==> src/rtl/aoc_grid_pkg.sv <==
// Shared definitions for the grid loader and the accessibility counter.
// Contents: puzzle character codes, loader state encoding, and the
// decode-class encoding produced by grid_char_decode.
package aoc_grid_pkg;

    localparam logic [7:0] CH_ROLL  = 8'h40;  // '@'
    localparam logic [7:0] CH_EMPTY = 8'h2E;  // '.'
    localparam logic [7:0] CH_NL    = 8'h0A;  // '\n'
    localparam logic [7:0] CH_CR    = 8'h0D;  // '\r'

    typedef enum logic {
        LOAD,
        HOLD
    } load_state_e;

    typedef enum logic [2:0] {
        CELL1,
        CELL0,
        NEWLINE,
        IGNORE,
        BAD
    } char_class_e;

endpackage

==> src/rtl/grid_char_decode.sv <==
// Combinational byte classifier for the puzzle text.
// Ports:
//   in_data - ASCII byte
//   cls     - decode class (CELL1 '@', CELL0 '.', NEWLINE, IGNORE '\r', BAD)
module grid_char_decode
    import aoc_grid_pkg::*;
(
    input  logic [7:0]  in_data,
    output char_class_e cls
);

    always_comb begin
        cls = BAD;
        unique case (in_data)
            CH_ROLL:  cls = CELL1;
            CH_EMPTY: cls = CELL0;
            CH_NL:    cls = NEWLINE;
            CH_CR:    cls = IGNORE;
            default:  cls = BAD;
        endcase
    end

endmodule

==> src/rtl/grid_loader.sv <==
// Byte-stream to bit-matrix loader for the paper-roll accessibility counter.
// Ports:
//   clk, rst_n            - clock, asynchronous active-low reset
//   in_valid/in_ready     - byte handshake; in_data is the byte, in_last ends the grid
//   mat[r][c]             - loaded grid, column c at bit c (leftmost char = bit 0)
//   grid_valid / grid_ack - grid complete and frozen / consumer releases it
//   rows, cols            - rows loaded, width of the first non-empty row
//   err                   - sticky format error for the current grid
module grid_loader
    import aoc_grid_pkg::*;
#(
    parameter int WIDTH = 16,
    parameter int DEPTH = 16
) (
    input  logic                       clk,
    input  logic                       rst_n,
    input  logic                       in_valid,
    output logic                       in_ready,
    input  logic [7:0]                 in_data,
    input  logic                       in_last,
    output logic [WIDTH-1:0]           mat [DEPTH],
    output logic                       grid_valid,
    input  logic                       grid_ack,
    output logic [$clog2(DEPTH+1)-1:0] rows,
    output logic [$clog2(WIDTH+1)-1:0] cols,
    output logic                       err
);

    localparam int RW = $clog2(DEPTH+1);
    localparam int CW = $clog2(WIDTH+1);
    localparam logic [RW-1:0] ROW_MAX = RW'(DEPTH);
    localparam logic [CW-1:0] COL_MAX = CW'(WIDTH);

    load_state_e   state, state_d;
    char_class_e   cls;
    logic [RW-1:0] row, row_d, rows_d;
    logic [CW-1:0] col, col_d, cols_d;
    logic          err_d;
    logic          set_cell;
    logic          clear_all;
    logic [WIDTH-1:0] col_mask;

    grid_char_decode u_decode (
        .in_data (in_data),
        .cls     (cls)
    );

    assign in_ready = (state == LOAD);

    always_comb begin
        col_mask = '0;
        for (int unsigned c = 0; c < WIDTH; c++) begin
            if (col == CW'(c)) col_mask[c] = 1'b1;
        end
    end

    always_comb begin
        state_d   = state;
        row_d     = row;
        col_d     = col;
        rows_d    = rows;
        cols_d    = cols;
        err_d     = err;
        set_cell  = 1'b0;
        clear_all = 1'b0;
        unique case (state)
            LOAD: begin
                if (in_valid) begin
                    unique case (cls)
                        CELL1, CELL0: begin
                            if (row == ROW_MAX || col == COL_MAX) begin
                                err_d = 1'b1;
                            end else begin
                                set_cell = (cls == CELL1);
                                col_d    = col + 1'b1;
                            end
                        end
                        NEWLINE, IGNORE: ;
                        default: err_d = 1'b1;
                    endcase
                    // in_last acts as an implicit newline, evaluated on the
                    // column count after this beat's own cell was decoded.
                    if ((cls == NEWLINE || in_last) && col_d != '0) begin
                        row_d  = (row == ROW_MAX) ? row : row + 1'b1;
                        rows_d = row_d;
                        col_d  = '0;
                        if (cols == '0) begin
                            cols_d = (cls == NEWLINE) ? col : col_d_pre(col, cls, row, COL_MAX, ROW_MAX);
                        end else if (cur_len(col, cls, row, COL_MAX, ROW_MAX) != cols) begin
                            err_d = 1'b1;
                        end
                    end
                    if (in_last) state_d = HOLD;
                end
            end
            HOLD: begin
                if (grid_ack) begin
                    state_d   = LOAD;
                    row_d     = '0;
                    col_d     = '0;
                    rows_d    = '0;
                    cols_d    = '0;
                    err_d     = 1'b0;
                    clear_all = 1'b1;
                end
            end
            default: state_d = LOAD;
        endcase
    end

    // Row length after decoding the current beat (before any row close).
    function automatic logic [CW-1:0] cur_len(input logic [CW-1:0] c,
                                              input char_class_e k,
                                              input logic [RW-1:0] r,
                                              input logic [CW-1:0] cmax,
                                              input logic [RW-1:0] rmax);
        if ((k == CELL1 || k == CELL0) && r != rmax && c != cmax)
            return c + 1'b1;
        return c;
    endfunction

    function automatic logic [CW-1:0] col_d_pre(input logic [CW-1:0] c,
                                                input char_class_e k,
                                                input logic [RW-1:0] r,
                                                input logic [CW-1:0] cmax,
                                                input logic [RW-1:0] rmax);
        return cur_len(c, k, r, cmax, rmax);
    endfunction

    always_ff @(posedge clk or negedge rst_n) begin
        if (!rst_n) begin
            state      <= LOAD;
            row        <= '0;
            col        <= '0;
            rows       <= '0;
            cols       <= '0;
            err        <= 1'b0;
            grid_valid <= 1'b0;
        end else begin
            state      <= state_d;
            row        <= row_d;
            col        <= col_d;
            rows       <= rows_d;
            cols       <= cols_d;
            err        <= err_d;
            grid_valid <= (state_d == HOLD);
        end
    end

    always_ff @(posedge clk or negedge rst_n) begin
        if (!rst_n) begin
            for (int unsigned r = 0; r < DEPTH; r++) mat[r] <= '0;
        end else if (clear_all) begin
            for (int unsigned r = 0; r < DEPTH; r++) mat[r] <= '0;
        end else if (set_cell) begin
            for (int unsigned r = 0; r < DEPTH; r++) begin
                if (row == RW'(r)) mat[r] <= mat[r] | col_mask;
            end
        end
    end

endmodule
==> config.mk <==
export PLATFORM = ihp-sg13g2
export DESIGN_NAME = grid_loader
export DESIGN_NICKNAME = d
export VERILOG_FILES = /design/src/rtl/aoc_grid_pkg.sv /design/src/rtl/grid_char_decode.sv /design/src/rtl/grid_loader.sv
export SDC_FILE = /design/constraint.sdc
export NUM_CORES = 1
export LEC_CHECK = 0
export BUFFER_PORTS_ARGS = -buffer_cell sg13g2_buf_2
export CAP_MARGIN = 20
export CORE_UTILIZATION = 58
export CTS_CLUSTER_SIZE = 8
export DETAILED_ROUTE_END_ITERATION = 12
export PLACE_DENSITY = 0.92
export SLEW_MARGIN = 20
export SYNTH_ARGS = -nofsm -noshare
export SYNTH_HDL_FRONTEND = slang
export SYNTH_SLANG_ARGS = --single-unit
==> constraint.sdc <==
create_clock -name clk -period 2.5 [get_ports clk]
set_input_delay 0.5 -clock clk [delete_from_list [all_inputs] [get_ports clk]]
set_output_delay 0.5 -clock clk [all_outputs]
set_load 0.01 [all_outputs]
==> results.yml, run 1 <==
place:
  pre_cts_ws_ns: 0.200
  dpl.hpwl_mm: 40.2
  gp_congestion: 0.570
  port-buffer-count: 281
  dpl_cell_area_mm2: 0.0234
drt:
  dr.pass1.iters: 5
  post_drt_wl_per_cell_um: 36.1
  vias_per_cell: 6.66
  wl_metal4_mm: 3.86
  dr_wl_metal3_mm: 21.4
  drc: 0
  metal2_length_mm: 27.8
  dr.max_layer_used: "Metal5"
  drt_iter0_drc: 871
  postRouteAntennaNets: 0
  drt-total-wl_mm: 53.1
  vias: 9803
global_route:
  antenna_found_initial: 0
  grt_max_degree: 9
  grt_pass1_wl_mm: 77.8
  grt_pass1_vias: 9793
  grt_overflow: 0
  grt_usage_pct: 13.8
logic_synthesis:
  synthCells: 1058
  ys.flop_type: "dfrbpq_1"
  yosys.cell_count.top_type: "dfrbpq_1"
  synth_common_cells: "273 x dfrbpq_1, 259 x nor2_1, 249 x a21oi_1"
  avgSynthCellArea_um2: 19.3
  synth_seq_area_share_pct: 65.4
  post_synth_num_cell_types: 31
  synth_area_mm2: 0.0205
  synth_warnings: 1
  synth_top_area_cell: "dfrbpq_1"
  yosys-top-cells-area: "dfrbpq_1 65%, a21oi_1 11%, nor2_1 9.2%"
  yosysTopAreaCellShare_pct: 65.4
  synth.ff_latch_count: 273
  syn-num-nets: 1071
clock_tree:
  cts.path.max_buffers: 3
  cts_tree: "done"
  cts_resized: 0
  cts_buffers: 44
  ctsHoldBuffers: 0
  root_buffer: "buf_8"
  cts.sinks: 273
  htree_levels: 3
  clock_latency_ns: 0.30
  path_clk_slew_ns: 0.03
  postCtsSetupRepairBufs: 0
timing:
  drv_fanout: 0
  fin_tns_setup_ns: 0
  rsz0062_at_grt: "no"
  whs_ns: 0.280
  hold_viol: 0
  fmax_mhz: 476
  period_minus_slack_ns: 2.10
  relSlewSlack_pct: 76.9
  slew_viol_final: 0
  final-setup-viol-count: 0
  skew_ns: 0.0102
  min_period_over_period_pct: 84.0
  finalWorstSetupSlack_ns: 0.401
  tightest_slew_ns: 0.578
floorplan:
  core_mm2: 0.0347
  dieArea_mm2: 0.0496
  io_pins: 282
  taps: 0
  core.rowCount: 49
  die_height_um: 223
  start_util_pct: 59.0
  die_w_um: 223
power:
  switching_power_w: 0.00148
  p_int_w: 0.00860
  p_per_area_mw_per_mm2: 396
  vdd_ir_drop_max_v: 0.00644
  pwr-share-clk_pct: 39.2
  p_leak_nw: 785
  share_comb_of_total_power_pct: 2.0
  switching_share_pct: 14.7
  seqPwrFrac_pct: 58.8
run:
  cap_violations: 0
critical_path:
  critPathKind: "primary input to flip-flop"
  crit_start: "in_data[0]"
  worst_ep_required_time_ns: 2.67
  r2r_setup_slack_ns: 0.57
  critPathMaxFanout: 8
  critical_path.startpoint_type: "primary input"
  reg2reg_depth: 8
  rr_startpoint: "row[3]"
  end_kind: "flip-flop"
  regToRegEndpoint: "mat[255]"
  cp-endpoint: "mat[255]"
  critPathArrivalTime_ns: 2.27
outcome:
  outcome: "finished clean"
final_layout:
  layout-drive-gt1-share_pct: 26.8
  n_fill_cell: 1379
  fin_nets: 1480
  diodes: 0
  area_growth_syn_to_layout_pct: 24.4
  fin_area_mm2: 0.0254
min_path:
  hold_path_class: "flip-flop to flip-flop"
-- power by group through the flow --
stage	sequential [W]	combinational, W	clock [W]
final	0.00592	0.000206	0.00395
after global routing	0.00592	0.000224	0.00409
after CTS	0.00592	0.000202	0.00393
after detailed placement	0.00597	0.000199	0
after global placement	0.00597	0.000192	0
after floorplan	0.00597	0.0000791	0
-- flip-flops by register name, summed over array words and instances, names as in the netlist --
signal  flops
err         1
cols        5
state       1
mat       256
col         5
row         5
-- cell families (layout without fill, tap and decap cells) --
group	after synthesis	in the layout	synth area share [%]
AO/OA/AOI/OAI	294	294	13.6
XOR/XNOR	10	10	0.710
buffers and inverters	100	514	4.85
flip-flops	273	273	65.4
multiplexers	3	3	0.266
AND/OR/NAND/NOR	378	378	15.2
-- cell usage in the layout, fill, tap and decap left out, drive strengths merged, types with 3 or more instances in the layout --
cell      n
nor2    282
a21oi   265
dfrbpq  273
a21o      3
o21ai    22
or2       5
inv      14
nand3    10
and2      4
mux2      3
nand2b   10
nor3     23
nand2    23
buf     500
a22oi     4
nor4      9
xnor2     8
nor2b     5
-- worst max-delay path, cell delays in order --
cell	delay, ns
buf_2	0.07
or4_1	0.21
nor4_2	0.21
and3_1	0.23
nand3b_1	0.28
nor2_2	0.27
buf_1	0.23
a21oi_1	0.15
nor2_1	0.11
-- how the worst min path moves through the flow --
| stage | cells past startpoint | endpoint | slack, ns | startpoint |
|---|---|---|---|---|
| after CTS | 2 | mat[114] | 0.28 | mat[114] |
| after detailed placement | 2 | mat[114] | 0.27 | mat[114] |
| after floorplan | 2 | mat[119] | 0.28 | mat[119] |
| after global routing | 2 | mat[126] | 0.29 | mat[126] |
| final | 2 | mat[89] | 0.28 | mat[89] |
| after global placement | 2 | mat[162] | 0.27 | mat[162] |
-- metal layers --
metal,up-vias,global-route usage (%)
Metal1,4573,-
Metal2,4763,35.8
Metal3,463,19.6
Metal4,4,1.83
Metal5,-,0
-- cell type report --
| type | count | area, µm² | area share, % |
|---|---|---|---|
| clock inverters | 1 | 5.44 | 0.0214 |
| multi-input cells | 685 | 6090 | 23.9 |
| clock buffers | 50 | 2070 | 8.14 |
| inverters | 13 | 70.8 | 0.278 |
| flip-flops and latches | 273 | 13400 | 52.6 |
| repair buffers | 450 | 3830 | 15.1 |
-- through the flow --
stage          std cells  total power (W)  utilization, %
2_1_floorplan       1058          0.00605               -
3_3_place_gp        1421          0.00616            67.4
3_5_place_dp        1421          0.00617            67.4
4_1_cts             1472           0.0101            73.4
5_1_grt             1472           0.0102            73.4
6_report            1472           0.0101            73.4
(Power assumes the default switching activity.)
==> run 2: changes to the inputs <==
CORE_UTILIZATION = 54   (was 58)
PLACE_DENSITY = 0.86   (was 0.92)
clock period = 2.2 ns   (was 2.5 ns; I/O delays follow)
==> results.yml, run 2 (same netlist as run 1, synthesis figures left out) <==
outcome:
  outcome: "finished clean"
global_route:
  grt_max_degree: 9
  grt_pass1_wl_mm: 75.5
  antenna_found_initial: 0
  grt_usage_pct: 12.5
  grt_overflow: 0
  grt_pass1_vias: 9708
floorplan:
  core_mm2: 0.0374
  die_height_um: 230
  core.rowCount: 51
  taps: 0
  io_pins: 282
  start_util_pct: 54.7
  die_w_um: 230
  dieArea_mm2: 0.0527
critical_path:
  cpMaxStageDelayCell: "nand2_1"
  cp_slowest_stage_delay_ns: 0.31
  critPathKind: "flip-flop to flip-flop"
  cp-endpoint: "mat[176]"
  crit_chain: "inv_1 -> nand2_1 -> nor4_2 -> buf_1 -> buf_1 -> buf_1 -> a21oi_1 -> nor2_1"
  critPathArrivalTime_ns: 2.07
  cpMostUsedCell: "buf_1"
  regToRegEndpoint: "mat[176]"
  end_kind: "flip-flop"
  reg2reg_depth: 8
  r2r_setup_slack_ns: 0.31
  crit_start: "col[0]"
  critical_path.startpoint_type: "flip-flop"
  worst_ep_required_time_ns: 2.38
  critPathMaxFanout: 8
  rr_startpoint: "col[0]"
clock_tree:
  postCtsSetupRepairBufs: 0
  cts_resized: 0
  htree_levels: 3
  root_buffer: "buf_8"
  path_clk_slew_ns: 0.03
  cts_tree: "done"
  cts.sinks: 273
  cts.path.max_buffers: 3
  ctsHoldBuffers: 0
  clock_latency_ns: 0.31
  cts_buffers: 44
place:
  dpl.hpwl_mm: 40.0
  pre_cts_ws_ns: 0.0641
  port-buffer-count: 281
  dp_cells: 1442
  gp_congestion: 0.561
  dpl_cell_area_mm2: 0.0236
final_layout:
  largest_reg_flops: 256
  final_cells: 1493
  fin_nets: 1501
  final_common_cell: "buf_2"
  n_fill_cell: 1604
  area_growth_syn_to_layout_pct: 25.7
  layout-drive-gt1-share_pct: 27.5
  registers.top_by_ff_count: "mat"
  fin_area_mm2: 0.0257
  multi_input_area_mm2: 0.00609
  diodes: 0
  final_cell_mix: "296 x buf_2, 273 x dfrbpq_1, 259 x nor2_1"
  regArea_mm2: 0.0134
drt:
  post_drt_wl_per_cell_um: 34.5
  dr.pass1.iters: 5
  vias_per_cell: 6.38
  postRouteAntennaNets: 0
  drt_iter0_drc: 705
  drc: 0
  drt-total-wl_mm: 51.5
  vias: 9526
timing:
  slew_viol_final: 0
  relSlewSlack_pct: 81.6
  skew_ns: 0.0103
  hold_viol: 0
  tightest_slew_ns: 0.462
  fmax_mhz: 529
  rsz0062_at_grt: "no"
  period_minus_slack_ns: 1.89
  fin_tns_setup_ns: 0
  drv_fanout: 0
  min_period_over_period_pct: 85.9
  finalWorstSetupSlack_ns: 0.311
  final-setup-viol-count: 0
power:
  p_per_area_mw_per_mm2: 445
  vdd_ir_drop_max_v: 0.00584
  p_leak_nw: 939
run:
  cap_violations: 0
min_path:
  hold_path_class: "flip-flop to flip-flop"
## run 2: cell count changes in the layout (fill, tap and decap cells not counted)
cell   before  now
buf_1     158  164
buf_2     289  296
buf_4       1    4
buf_8      11   16
## run 2: worst min-delay path by stage
stage / from / endpoint / slack (ns) / depth (start not counted)
2_1_floorplan: mat[119] / mat[119] / 0.28 / 2
3_3_place_gp: mat[86] / mat[86] / 0.27 / 2
3_5_place_dp: mat[64] / mat[64] / 0.27 / 2
4_1_cts: mat[64] / mat[64] / 0.28 / 2
5_1_grt: in_last / state / 0.29 / 3
6_report: mat[234] / mat[234] / 0.28 / 2
## run 2: area by class of cell
cell class	instances	share of cell area, %
clock inverter	1	0.0212
multi-input combinational	685	23.7
sequential	273	52.0
timing repair buffer	471	15.9
clock buffer	50	8.06
inverter	13	0.275
## run 2: critical path: cells and delay by family, from the launching register on
family,cells,cell delay [ns]
buf+inv,4,0.84
simple gates,3,0.59
flops,1,0.20
compound gates,1,0.13
## run 2: metal layers
metal / GRT usage [%] / wire length [µm]
Metal2: 32.1 / 26800
Metal4: 0.853 / 3070
Metal3: 18.4 / 21600
Metal5: 0 / 14
## run 2: power breakdown
group | internal [W] | switching [W] | total [W]
logic | 0.0000603 | 0.000181 | 0.000241
registers | 0.00673 | 0.00000591 | 0.00673
clock network | 0.00300 | 0.00148 | 0.00447
## run 2: through the flow
stage | utilization (%) | hold WS (ns) | power (W)
4_1_cts | 68.8 | 0.280 | 0.0114
2_1_floorplan | - | 0.284 | 0.00688
5_1_grt | 68.8 | 0.285 | 0.0116
3_3_place_gp | 63.2 | 0.271 | 0.00702
6_report | 68.8 | 0.278 | 0.0114
3_5_place_dp | 63.2 | 0.273 | 0.00702
==> run 3: changes to the inputs <==
PLACE_DENSITY = not set   (was 0.86)
PLACE_DENSITY_LB_ADDON = 0.08   (was not set)
REMOVE_ABC_BUFFERS = 1   (was not set)
==> results.yml, run 3 (same netlist as run 1, synthesis figures left out) <==
critical_path:
  critical_path.startpoint_type: "primary input"
  regToRegEndpoint: "mat[112]"
  critPathMaxFanout: 7
  critPathKind: "primary input to flip-flop"
  cp_slowest_stage_delay_ns: 0.26
  reg2reg_depth: 8
  crit_chain: "buf_2 -> or4_1 -> nor4_2 -> and3_1 -> nand2_2 -> nor4_2 -> buf_1 -> a21oi_1 -> nor2_1"
  cpMostUsedCell: "nor4_2"
  cpMaxStageDelayCell: "buf_1"
  critPathArrivalTime_ns: 2.03
  rr_startpoint: "col[0]"
  worst_ep_required_time_ns: 2.37
  end_kind: "flip-flop"
  r2r_setup_slack_ns: 0.44
final_layout:
  n_fill_cell: 1741
  regArea_mm2: 0.0134
  fin_nets: 1501
  layout-drive-gt1-share_pct: 27.9
  final_cells: 1493
  final_common_cell: "buf_2"
  final_util_pct: 69.0
  area_growth_syn_to_layout_pct: 26.0
  multi_input_area_mm2: 0.00609
  largest_reg_flops: 256
  registers.top_by_ff_count: "mat"
  final_cell_mix: "297 x buf_2, 273 x dfrbpq_1, 259 x nor2_1"
  diodes: 0
floorplan:
  die_height_um: 230
  start_util_pct: 54.7
  core_mm2: 0.0374
  taps: 0
  io_pins: 282
  die_w_um: 230
  dieArea_mm2: 0.0527
  core.rowCount: 51
global_route:
  grt_usage_pct: 12.1
  grt_max_degree: 9
  grt_pass1_wl_mm: 73.8
  antenna_found_initial: 0
  grt_overflow: 0
  grt_pass1_vias: 9712
drt:
  postRouteAntennaNets: 0
  drt_iter0_drc: 524
  vias_per_cell: 6.12
  post_drt_wl_per_cell_um: 32.9
  dr.pass1.iters: 5
  drc: 0
  vias: 9142
  drt-total-wl_mm: 49.2
timing:
  period_minus_slack_ns: 1.85
  relSlewSlack_pct: 79.1
  rsz0062_at_grt: "no"
  fmax_mhz: 540
  skew_ns: 0.0103
  whs_ns: 0.278
  drv_fanout: 0
  final-setup-viol-count: 0
  slew_viol_final: 0
  min_period_over_period_pct: 84.1
  tightest_slew_ns: 0.525
  hold_viol: 0
clock_tree:
  cts_resized: 0
  cts_tree: "done"
  htree_levels: 3
  root_buffer: "buf_8"
  path_clk_slew_ns: 0.02
  clock_latency_ns: 0.31
  cts_buffers: 44
  cts.sinks: 273
  postCtsSetupRepairBufs: 0
  cts.path.max_buffers: 3
  ctsHoldBuffers: 0
power:
  finalPower_w: 0.0114
  vdd_ir_drop_max_v: 0.00944
  p_per_area_mw_per_mm2: 444
  p_leak_nw: 907
place:
  dpl.hpwl_mm: 38.6
  port-buffer-count: 281
  dp_cells: 1442
  gp_congestion: 0.571
outcome:
  outcome: "finished clean"
run:
  cap_violations: 0
min_path:
  hold_end: "mat[30]"
  hold_depth: 2
  worstHoldStart: "mat[30]"
  hold_path_class: "flip-flop to flip-flop"
## run 3: changes by cell type in the layout (fill, tap and decap cells not counted)
cell / before / now
buf_8: 16 / 19
buf_2: 296 / 297
buf_1: 164 / 158
buf_4: 4 / 6
## run 3: per-layer routing
metal	share of wire, %	vias to the layer above	routed length (µm)	track usage (%)
Metal2	52	4362	25800	29.5
Metal3	46	154	22500	19.8
Metal4	1.9	0	934	0.0828
Metal5	0	-	0	0
Metal1	-	4626	-	-
## run 3: how the worst max path moves through the flow
| stage | startpoint | to | cells after the start |
|---|---|---|---|
| 5_1_grt | in_data[0] | mat[116] | 9 |
| 3_3_place_gp | in_data[0] | mat[116] | 9 |
| 3_5_place_dp | in_data[0] | mat[114] | 9 |
| 4_1_cts | in_data[0] | mat[114] | 9 |
| 6_report | in_data[0] | mat[114] | 9 |
| 2_1_floorplan | grid_ack | col[1] | 4 |
## run 3: where the power goes
| part | switching, W | internal, W |
|---|---|---|
| combinational | 0.000180 | 0.0000611 |
| sequential | 0.00000465 | 0.00673 |
| clock | 0.00148 | 0.00300 |
## run 3: cell type report
cell class | instances | area share, %
timing repair buffer | 471 | 16.2
clock buffer | 50 | 8.04
sequential | 273 | 51.9
clock inverter | 1 | 0.0211
multi-input combinational | 685 | 23.6
inverter | 13 | 0.275
## run 3: per-stage QoR
step                worst slack [ns]  TNS [ns]  instance area (µm²)
finish                         0.349         0                25800
global route                   0.234         0                25800
CTS                            0.385         0                25800
detailed placement            0.0702         0                23700
global placement              0.0952         0                23700
floorplan                      -1.18   -247.77                19500
## run 3: critical path: cells and delay by family
kind / cells / cell delay (ns)
AO/OA/AOI/OAI: 1 / 0.13
buffers and inverters: 2 / 0.33
AND/OR/NAND/NOR: 6 / 1.12
